<file path="src/rtl/onehot_mux_pipe_if.sv">
// Handshake bundle for onehot_mux_pipe: parallel producer side and single consumer side.
// slave  = view of the mux stage itself; master = view of the surrounding producer/consumer.
interface onehot_mux_pipe_if #(
  parameter int unsigned N = 4,
  parameter int unsigned W = 2
);
  localparam int unsigned CH_W = $clog2(N);

  logic [N*W-1:0]  in_data;
  logic [N-1:0]    in_sel;
  logic            in_valid;
  logic            in_ready;
  logic [W-1:0]    out_data;
  logic [CH_W-1:0] out_ch;
  logic            out_err;
  logic            out_valid;
  logic            out_ready;

  modport slave (
    input  in_data, in_sel, in_valid, out_ready,
    output in_ready, out_data, out_ch, out_err, out_valid
  );

  modport master (
    output in_data, in_sel, in_valid, out_ready,
    input  in_ready, out_data, out_ch, out_err, out_valid
  );
endinterface

</file>
<file path="src/rtl/onehot_mux_pipe.sv">
// N-channel one-hot mux with a single-entry registered valid/ready output stage
// and a saturating count of accepted illegal (zero or multi-hot) selects.
// Build option ONEHOT_MUX_PRIO_FALLBACK_EN: multi-hot selects take the lowest set
// channel's data; otherwise they take the OR of all selected channels.
module onehot_mux_pipe #(
  parameter int unsigned N     = 4,
  parameter int unsigned W     = 2,
  parameter int unsigned CNT_W = 8
) (
  input  logic                  clk,
  input  logic                  rst,
  onehot_mux_pipe_if.slave      io,
  output logic [CNT_W-1:0]      err_cnt,
  input  logic                  err_clr
);
  localparam int unsigned CH_W = $clog2(N);

  logic [W-1:0]     sel_data;
  logic [CH_W-1:0]  sel_ch;
  logic             sel_err;
  logic             in_ready;
  logic             accept;

  logic             out_valid_d, out_valid_q;
  logic [W-1:0]     out_data_d,  out_data_q;
  logic [CH_W-1:0]  out_ch_d,    out_ch_q;
  logic             out_err_d,   out_err_q;
  logic [CNT_W-1:0] err_cnt_d,   err_cnt_q;

  assign in_ready     = !out_valid_q || io.out_ready;
  assign accept       = io.in_valid && in_ready;

  assign io.in_ready  = in_ready;
  assign io.out_valid = out_valid_q;
  assign io.out_data  = out_data_q;
  assign io.out_ch    = out_ch_q;
  assign io.out_err   = out_err_q;
  assign err_cnt      = err_cnt_q;

  // Decode the select: lowest set index, legality, and the selected data.
  always_comb begin
    int unsigned ones;
    logic        found;
    logic [W-1:0] or_data;
`ifdef ONEHOT_MUX_PRIO_FALLBACK_EN
    logic [W-1:0] lo_data;
    lo_data = '0;
`endif
    ones    = 0;
    found   = 1'b0;
    or_data = '0;
    sel_ch  = '0;
    for (int unsigned i = 0; i < N; i++) begin
      if (io.in_sel[i]) begin
        ones++;
        or_data = or_data | io.in_data[i*W +: W];
        if (!found) begin
          found  = 1'b1;
          sel_ch = CH_W'(i);
`ifdef ONEHOT_MUX_PRIO_FALLBACK_EN
          lo_data = io.in_data[i*W +: W];
`endif
        end
      end
    end
    sel_err = (ones != 1);
`ifdef ONEHOT_MUX_PRIO_FALLBACK_EN
    sel_data = lo_data;
`else
    sel_data = or_data;
`endif
  end

  // Next state of the output register and the error counter.
  always_comb begin
    out_valid_d = out_valid_q;
    out_data_d  = out_data_q;
    out_ch_d    = out_ch_q;
    out_err_d   = out_err_q;
    err_cnt_d   = err_cnt_q;
    if (accept) begin
      out_valid_d = 1'b1;
      out_data_d  = sel_data;
      out_ch_d    = sel_ch;
      out_err_d   = sel_err;
    end else if (io.out_ready) begin
      out_valid_d = 1'b0;
    end
    if (err_clr) begin
      err_cnt_d = '0;
    end else if (accept && sel_err && (err_cnt_q != '1)) begin
      err_cnt_d = err_cnt_q + CNT_W'(1);
    end
  end

  // Registers with synchronous reset; reset drops any held beat.
  always_ff @(posedge clk) begin
    if (rst) begin
      out_valid_q <= 1'b0;
      out_data_q  <= '0;
      out_ch_q    <= '0;
      out_err_q   <= 1'b0;
      err_cnt_q   <= '0;
    end else begin
      out_valid_q <= out_valid_d;
      out_data_q  <= out_data_d;
      out_ch_q    <= out_ch_d;
      out_err_q   <= out_err_d;
      err_cnt_q   <= err_cnt_d;
    end
  end
endmodule

</file>
<file path="src/flat_wrapper.sv">
// flat-port wrapper written by rule: the top's interface ports become plain ports
module onehot_mux_pipe_flat 
#(
  parameter int unsigned N     = 4,
  parameter int unsigned W     = 2,
  parameter int unsigned CNT_W = 8
)
  (clk, rst, err_cnt, err_clr, io_in_data, io_in_sel, io_in_valid, io_out_ready, io_in_ready, io_out_data, io_out_ch, io_out_err, io_out_valid);
  onehot_mux_pipe_if #(.N(N), .W(W)) io_i ();
  input  logic clk;
  input  logic rst;
  output logic [CNT_W-1:0] err_cnt;
  input  logic err_clr;
  input wire logic [$bits(io_i.in_data)-1:0] io_in_data;
  input wire logic [$bits(io_i.in_sel)-1:0] io_in_sel;
  input wire logic [$bits(io_i.in_valid)-1:0] io_in_valid;
  input wire logic [$bits(io_i.out_ready)-1:0] io_out_ready;
  output wire logic [$bits(io_i.in_ready)-1:0] io_in_ready;
  output wire logic [$bits(io_i.out_data)-1:0] io_out_data;
  output wire logic [$bits(io_i.out_ch)-1:0] io_out_ch;
  output wire logic [$bits(io_i.out_err)-1:0] io_out_err;
  output wire logic [$bits(io_i.out_valid)-1:0] io_out_valid;
  assign io_i.in_data = io_in_data;
  assign io_i.in_sel = io_in_sel;
  assign io_i.in_valid = io_in_valid;
  assign io_i.out_ready = io_out_ready;
  assign io_in_ready = io_i.in_ready;
  assign io_out_data = io_i.out_data;
  assign io_out_ch = io_i.out_ch;
  assign io_out_err = io_i.out_err;
  assign io_out_valid = io_i.out_valid;
  onehot_mux_pipe #(.N(N), .W(W), .CNT_W(CNT_W)) u_core (.clk(clk), .rst(rst), .io(io_i), .err_cnt(err_cnt), .err_clr(err_clr));
endmodule
</file>
<file path="config.mk">
export PLATFORM = asap7
export DESIGN_NAME = onehot_mux_pipe_flat
export DESIGN_NICKNAME = d
export VERILOG_FILES = /design/src/rtl/onehot_mux_pipe_if.sv /design/src/rtl/onehot_mux_pipe.sv /design/src/flat_wrapper.sv
export SDC_FILE = /design/constraint.sdc
export NUM_CORES = 1
export LEC_CHECK = 0
export CAP_MARGIN = 20
export CORE_UTILIZATION = 60
export CORNER = TC
export CTS_BUF_LIST = BUFx8_ASAP7_75t_R
export DETAILED_ROUTE_END_ITERATION = 10
export DONT_BUFFER_PORTS = 1
export GPL_ROUTABILITY_DRIVEN = 0
export PLACE_DENSITY = 0.78
export SLEW_MARGIN = 25
export SYNTH_ARGS = -nofsm -noshare
export SYNTH_HDL_FRONTEND = slang
export SYNTH_SLANG_ARGS = --single-unit
</file>
<file path="constraint.sdc">
# times in ps, capacitances in fF
create_clock -name clk -period 380 [get_ports clk]
set_input_delay 76 -clock clk [delete_from_list [all_inputs] [get_ports clk]]
set_output_delay 76 -clock clk [all_outputs]
set_load 2 [all_outputs]
</file>
==> impl_metrics.env, run 1 <==
export IMPL_synth_nets=107
export IMPL_grt_ovfl_total=0
export IMPL_nNetsFinal=111
export IMPL_drv_slew=0
export IMPL_ir_worst_vdd_mv=2.61
export IMPL_path_max_fanout=4
export IMPL_slowest_stage="DFFHQNx1"
export IMPL_cts_resized=0
export IMPL_diodes=0
export IMPL_grtUsagem3=0.110
export IMPL_p_leak_nw=9.58
export IMPL_postSynthCellCount=90
export IMPL_synthTopCellsByArea="DFFHQNx1 36%, INVx1 6.9%, AO221x1 6.4%, AO21x1 5.4%, OR4x1 5.4%"
export IMPL_p_per_area_nw_per_um2=7790
export IMPL_synth_top_cell_area_share=0.357
export IMPL_wl_microns=216
export IMPL_fmax_mhz=4100
export IMPL_min_from="rst"
export IMPL_place_hpwl_microns=173
export IMPL_numClockSinks=14
export IMPL_clk_latency_ps=43
export IMPL_critical_path_startpoint="u_core.err_cnt[2]"
export IMPL_vias=858
export IMPL_hold_class="in -> reg"
export IMPL_io_pins=32
export IMPL_use_m4=0.0388
export IMPL_drv_cap=0
export IMPL_fin_cells=122
export IMPL_final_area_sq_um=12.8
export IMPL_first_global_vias=829
export IMPL_r2r_start="u_core.err_cnt[2]"
export IMPL_grt_max_degree=9
export IMPL_cts_setup_buffers=0
export IMPL_status="complete, no violations"
export IMPL_startpoint_type="flip-flop"
export IMPL_wire_per_inst_microns=1.77
export IMPL_yosysUniqueCellTypes=25
export IMPL_use_m2=0.147
export IMPL_max_slew_margin=0.731
export IMPL_num_fill_cells=95
export IMPL_path_class="reg -> reg"
export IMPL_clk_pin_slew_ps=12
export IMPL_crit_top_cell="OR4x1"
export IMPL_setup_slack_ps=136
export IMPL_rows=15
export IMPL_synth_area_per_cell_sq_um=0.127
export IMPL_crit_arrival_ps=274
export IMPL_ys_seq_area_frac=0.357
export IMPL_grt_pass1_wl_microns=362
export IMPL_dr_pass1_iters=2
export IMPL_min_period_over_period=0.642
export IMPL_cts_buffer_depth=2
export IMPL_first_iter_violations=21
export IMPL_clock_skew_ps=0.941
export IMPL_yosysTopAreaCell="DFFHQNx1"
export IMPL_postRouteAntennaNets=0
export IMPL_cts_root_buf="BUFx8"
export IMPL_cts_buffers=3
export IMPL_holdWs_ps=24.7
export IMPL_tightest_slew_ps=85.9
export IMPL_die_h_microns=6.36
export IMPL_hold_violations=0
export IMPL_drive_gt1_frac=0.217
export IMPL_setup_viol=0
export IMPL_critPathRequiredTime_ps=410
export IMPL_cp_cell_sequence="OR4x1 > OR5x1 > OR4x1 > OAI21x1"
export IMPL_portBuffers=0
export IMPL_ys_warn_count=1
export IMPL_cts_hold_buffers=0
export IMPL_dpl_instance_area_sq_um=12.2
export IMPL_drc=0
export IMPL_syn_to_final_growth_pct=11.6
export IMPL_ys_ff_latch=14
export IMPL_netlist_area_sq_um=11.4
export IMPL_rsz0062_at_grt="no"
export IMPL_grt_most_used_layer="M2"
export IMPL_crit_path_end_kind="flip-flop"
export IMPL_min_period_ps=244
export IMPL_power_mw=0.0993
export IMPL_grt_usage=0.0703
export IMPL_die_x_microns=6.36
export IMPL_post_place_ws_ps=133
export IMPL_cts_tree="built"
export IMPL_start_util=0.653
export IMPL_post_route_util=0.729
export IMPL_place_inst=119
export IMPL_setup_tns_ps=0
export IMPL_r2r_slack_ps=136
export IMPL_vias_per_cell=7.03
export IMPL_max_stage_delay_ps=65
export IMPL_h_tree_depth=1
export IMPL_dieArea_sq_um=40.5
export IMPL_coreArea_sq_um=17.5
[per-layer routing]
layer  vias to the layer above  wire [microns]  share of wire
M1                         328               -              -
M2                         409              72           0.33
M3                          91              81           0.38
M4                          30              33           0.15
M5                           0              29           0.13
M6                           0               0              0
M7                           -               0              0
[cells in the mapped netlist (all sizes together)]
cell type   n
AOI211      1
OR4         6
OR3         1
AND2        3
AO31        1
NOR3        2
DFFHQN     14
NAND3       1
INV        18
AO21        7
AO22        1
BUF         1
OA21        4
AND4        1
OR2         3
AND3        2
AO221       5
OR5         1
OAI21       2
AOI221      1
XOR2        2
NOR2        6
OA211       4
AND5        1
AOI21       2
[kinds of logic after synthesis]
family / synth area share
compound gates: 0.300
buf+inv: 0.0753
simple gates: 0.240
flops: 0.357
xor+xnor: 0.0281
[area by class of cell]
cell class | count | area, sq um | share of cell area
clock buffers | 3 | 0.525 | 0.0411
inverters | 18 | 0.787 | 0.0617
well taps | 30 | 0.875 | 0.0686
multi-input cells | 57 | 6.49 | 0.509
flip-flops and latches | 14 | 4.08 | 0.320
[cell usage in the layout, fill, tap and decap left out, drive strengths merged, types with 2 or more instances in the layout]
cell type  instances
OAI21              2
AO21               7
OR4                6
DFFHQN            14
OR2                3
XOR2               2
BUF                3
OA21               4
AND3               2
AO221              5
AND2               3
INV               18
OA211              4
NOR2               6
AOI21              2
NOR3               2
[critical path, delay by kind of cell (launching register included)]
kind	cells	cell delay [ps]
and+or+nand+nor	3	155
AOI/OAI and AO/OA	1	9
DFF	1	65
[state kept, by name (all words and copies together), names as in the netlist]
signal               count
u_core.io.out_data       2
u_core.io.out_err        1
u_core.io.out_ch         2
u_core.io.out_valid      1
u_core.err_cnt           8
[final timing paths]
kind                                            end  cells after the start
worst max-delay path              u_core.err_cnt[7]                      4
worst min register to register    u_core.err_cnt[7]                      1
worst min-delay path            u_core.io.out_valid                      1
worst max register to register    u_core.err_cnt[7]                      4
[power breakdown]
| group | total, mW | internal (mW) | switching, mW | leakage, nW |
|---|---|---|---|---|
| clock | 0.0406 | 0.0268 | 0.0139 | 0.716 |
| sequential | 0.0466 | 0.0458 | 0.000825 | 3.11 |
| combinational | 0.0121 | 0.00532 | 0.00674 | 5.75 |
| total | 0.0993 | 0.0779 | 0.0214 | 9.58 |
Note: power is estimated with default switching activity, not from simulation.
==> run 2, diff against run 1 <==
==> constraint.sdc (replaced) <==
# times in ps, capacitances in fF
create_clock -name clk -period 250 [get_ports clk]
set_input_delay 50 -clock clk [delete_from_list [all_inputs] [get_ports clk]]
set_output_delay 50 -clock clk [all_outputs]
set_load 2 [all_outputs]
==> impl_metrics.env, run 2 (same netlist as run 1, synthesis figures left out) <==
export IMPL_grt_ovfl_total=0
export IMPL_r2r_slack_ps=20
export IMPL_setup_tns_ps=0
export IMPL_vias_per_cell=6.73
export IMPL_cts_root_buf="BUFx8"
export IMPL_grt_usage=0.0697
export IMPL_path_class="reg -> reg"
export IMPL_grt_pass1_wl_microns=365
export IMPL_rows=15
export IMPL_rsz0062_at_grt="no"
export IMPL_fin_cells=126
export IMPL_vias=848
export IMPL_wl_microns=219
export IMPL_setup_viol=0
export IMPL_crit_arrival_ps=260
export IMPL_cts_setup_buffers=0
export IMPL_portBuffers=0
export IMPL_numClockSinks=14
export IMPL_cts_resized=0
export IMPL_p_leak_nw=10.2
export IMPL_postRouteAntennaNets=0
export IMPL_hold_class="in -> reg"
export IMPL_min_period_ps=230
export IMPL_p_per_area_nw_per_um2=11600
export IMPL_r2r_start="u_core.err_cnt[3]"
export IMPL_path_max_fanout=3
export IMPL_drive_gt1_frac=0.250
export IMPL_startpoint_type="flip-flop"
export IMPL_drv_cap=0
export IMPL_cts_buffers=3
export IMPL_reg2reg_depth=4
export IMPL_hold_path_cell_count=1
export IMPL_status="complete, no violations"
export IMPL_clock_skew_ps=1.09
export IMPL_die_h_microns=6.36
export IMPL_post_place_ws_ps=17.1
export IMPL_clk_pin_slew_ps=12
export IMPL_wire_per_inst_microns=1.74
export IMPL_start_util=0.653
export IMPL_critPathRequiredTime_ps=281
export IMPL_grt_max_degree=9
export IMPL_tightest_slew_ps=84.1
export IMPL_r2r_end="u_core.err_cnt[7]"
export IMPL_ir_worst_vdd_mv=4.23
export IMPL_layout_commonest_cell="INVx1"
export IMPL_setup_slack_ps=20.4
export IMPL_cts_tree="built"
export IMPL_first_global_vias=886
export IMPL_drc=0
export IMPL_dieArea_sq_um=40.5
export IMPL_place_hpwl_microns=176
export IMPL_clk_latency_ps=43
export IMPL_io_pins=32
export IMPL_max_slew_margin=0.737
export IMPL_fmax_mhz=4360
export IMPL_cts_hold_buffers=1
export IMPL_die_x_microns=6.36
export IMPL_coreArea_sq_um=17.5
export IMPL_largest_reg_flops=8
export IMPL_hold_end="u_core.io.out_ch[1]"
export IMPL_drv_slew=0
export IMPL_first_iter_violations=10
export IMPL_crit_path_end_kind="flip-flop"
export IMPL_nNetsFinal=115
export IMPL_dr_pass1_iters=3
export IMPL_min_period_over_period=0.918
export IMPL_place_inst=122
export IMPL_hold_violations=0
export IMPL_min_from="rst"
export IMPL_diodes=0
export IMPL_cts_buffer_depth=2
export IMPL_h_tree_depth=1
export IMPL_syn_to_final_growth_pct=14.5
export IMPL_final_cell_mix="18 x INVx1, 14 x DFFHQNx1, 7 x AO21x1, 6 x NOR2x1, 6 x OR4x1"
export IMPL_num_fill_cells=103
run 2: changes by cell type in the layout (fill, tap and decap cells not counted):
cell / change
BUFx2: +1
BUFx3: +3
run 2: worst max-delay path by stage:
| stage | start | to | slack [ps] |
|---|---|---|---|
| finish | u_core.err_cnt[3] | u_core.err_cnt[7] | 20 |
| global placement | u_core.err_cnt[2] | u_core.err_cnt[7] | 20 |
| floorplan | u_core.err_cnt[2] | u_core.err_cnt[7] | 8 |
| global route | u_core.err_cnt[3] | u_core.err_cnt[7] | 14 |
| CTS | u_core.err_cnt[1] | u_core.err_cnt[7] | 21 |
| detailed placement | u_core.err_cnt[3] | u_core.err_cnt[7] | 17 |
run 2: cell type report:
type                       count  area (sq um)  share of cell area
timing repair buffer           4         0.335              0.0256
sequential                    14          4.08               0.312
clock buffer                   3         0.525              0.0401
multi-input combinational     57          6.49               0.496
tap                           30         0.875              0.0668
inverter                      18         0.787              0.0601
run 2: per-stage QoR:
stage	power (mW)	instance area [sq um]	hold WS, ps	util
global placement	0.0912	12.5	45.1	0.714
CTS	0.152	13.1	1.59	0.748
global route	0.155	13.1	1.23	0.748
floorplan	0.0894	11.4	44.7	-
finish	0.152	13.1	1.39	0.748
detailed placement	0.0914	12.5	45.3	0.714
run 2: critical path, cell delays in order (launching register included):
cell and delay, ps:
DFFHQNx1 53, OR4x1 48, OR5x1 61, OR4x1 45, OAI21x1 9
run 2: routing by layer:
layer	track usage	wire length (microns)	part of all wire	vias up
M1	-	-	-	336
M2	0.144	78	0.36	421
M3	0.122	90	0.41	66
M4	0.0235	22	0.10	25
M5	0.0563	28	0.13	0
M6	0	0	0	0
M7	0	0	0	-
run 2: where the power goes:
group	internal (mW)	leakage (nW)	switching (mW)	total [mW]
sequential	0.0696	3.11	0.000955	0.0706
clock	0.0407	0.716	0.0217	0.0624
combinational	0.00863	6.41	0.0107	0.0193
==> run 3, diff against run 2 <==
==> constraint.sdc (replaced) <==
# times in ps, capacitances in fF
create_clock -name clk -period 250 [get_ports clk]
set_input_delay 12.5 -clock clk [delete_from_list [all_inputs] [get_ports clk]]
set_output_delay 12.5 -clock clk [all_outputs]
set_load 2 [all_outputs]
==> impl_metrics.env, run 3 (same netlist as run 1, synthesis figures left out) <==
export IMPL_status="complete, no violations"
export IMPL_setup_viol=0
export IMPL_path_class="reg -> reg"
export IMPL_slowest_stage="OR5x1"
export IMPL_drc=0
export IMPL_io_pins=32
export IMPL_coreArea_sq_um=17.5
export IMPL_min_period_ps=230
export IMPL_cts_tree="built"
export IMPL_largest_reg_flops=8
export IMPL_drv_cap=0
export IMPL_hold_violations=0
export IMPL_final_area_sq_um=13.5
export IMPL_post_route_util=0.769
export IMPL_path_max_fanout=3
export IMPL_post_place_ws_ps=17.1
export IMPL_wire_per_inst_microns=1.70
export IMPL_crit_arrival_ps=261
export IMPL_multi_input_area_sq_um=6.49
export IMPL_nNetsFinal=120
export IMPL_clock_skew_ps=1.11
export IMPL_setup_tns_ps=0
export IMPL_hold_class="in -> reg"
export IMPL_grt_ovfl_total=0
export IMPL_crit_top_cell="OR4x1"
export IMPL_crit_path_end_kind="flip-flop"
export IMPL_power_mw=0.154
export IMPL_vias=898
export IMPL_min_from="err_clr"
export IMPL_first_iter_violations=8
export IMPL_cts_root_buf="BUFx8"
export IMPL_syn_to_final_growth_pct=17.7
export IMPL_die_h_microns=6.36
export IMPL_ir_worst_vdd_mv=4.25
export IMPL_crit_family="simple AND/OR/NAND/NOR gates"
export IMPL_regArea_sq_um=4.08
export IMPL_r2r_start="u_core.err_cnt[3]"
export IMPL_setup_slack_ps=20.3
export IMPL_rsz0062_at_grt="no"
export IMPL_drive_gt1_frac=0.287
export IMPL_startpoint_type="flip-flop"
export IMPL_fmax_mhz=4350
export IMPL_grt_pass1_wl_microns=372
export IMPL_max_slew_margin=0.737
export IMPL_clk_pin_slew_ps=12
export IMPL_vias_per_cell=6.85
export IMPL_layout_commonest_cell="INVx1"
export IMPL_cp_num_buf_inv=0
export IMPL_grt_usage=0.0706
export IMPL_diodes=0
export IMPL_final_cell_mix="18 x INVx1, 14 x DFFHQNx1, 7 x AO21x1"
export IMPL_drv_slew=0
export IMPL_first_global_vias=906
export IMPL_clk_latency_ps=43
export IMPL_portBuffers=0
export IMPL_min_period_over_period=0.919
export IMPL_grt_max_degree=9
export IMPL_dpl_instance_area_sq_um=12.5
export IMPL_dieArea_sq_um=40.5
export IMPL_p_leak_nw=10.6
export IMPL_critical_path_startpoint="u_core.err_cnt[3]"
export IMPL_cp_cell_sequence="OR4x1 > OR5x1 > OR4x1 > OAI21x1"
export IMPL_max_stage_delay_ps=61
export IMPL_die_x_microns=6.36
export IMPL_dr_pass1_iters=2
export IMPL_tightest_slew_ps=84.3
export IMPL_numClockSinks=14
export IMPL_start_util=0.653
export IMPL_postRouteAntennaNets=0
export IMPL_critPathRequiredTime_ps=281
export IMPL_wl_microns=223
export IMPL_h_tree_depth=1
export IMPL_rows=15
export IMPL_cts_buffer_depth=2
export IMPL_cts_buffers=3
export IMPL_place_hpwl_microns=176
export IMPL_num_fill_cells=97
export IMPL_p_per_area_nw_per_um2=11400
-- run 3: cell types whose count changed in the layout (fill, tap and decap cells not counted), sizes merged --
cell and delta:
BUF +5
-- run 3: worst register-to-register path: stages (launching register included) --
cell,delay (ps)
DFFHQNx1,53
OR4x1,48
OR5x1,61
OR4x1,45
OAI21x1,9
-- run 3: metal layers --
metal | vias to the layer above | wire length [microns] | GRT usage
M1 | 346 | - | -
M7 | - | 0 | 0
M3 | 73 | 93 | 0.124
M5 | 2 | 28 | 0.0563
M4 | 26 | 19 | 0.0224
M6 | 0 | 0 | 0
M2 | 451 | 82 | 0.147
-- run 3: cell type report --
type / count / area share
clock buffers: 3 / 0.0390
inverters: 18 / 0.0585
multi-input cells: 57 / 0.482
flip-flops and latches: 14 / 0.303
well taps: 30 / 0.0650
repair buffers: 9 / 0.0520
-- run 3: metrics by stage --
step                      instances  hold slack, ps
final                           131            4.06
after global routing            131            6.43
after CTS                       131            4.31
after detailed placement        122            7.84
after global placement          122            7.61
after floorplan                  90            7.21
-- run 3: final timing paths --
kind	endpoint	slack (ps)	cells past startpoint
worst min register to register	u_core.err_cnt[7]	62	1
worst max register to register	u_core.err_cnt[7]	20	4
worst min-delay path	u_core.err_cnt[7]	4	3
worst max-delay path	u_core.err_cnt[7]	20	4
-- run 3: repair_timing --
action	in CTS	in global routing
resized for setup	0	0
setup buffers	0	0
hold buffers	6	0
hold endpoints to repair	8	0
-- run 3: where the power goes --
part	internal (mW)	switching, mW
combinational	0.00957	0.0115
clock	0.0407	0.0214
sequential	0.0696	0.000958
total	0.120	0.0339
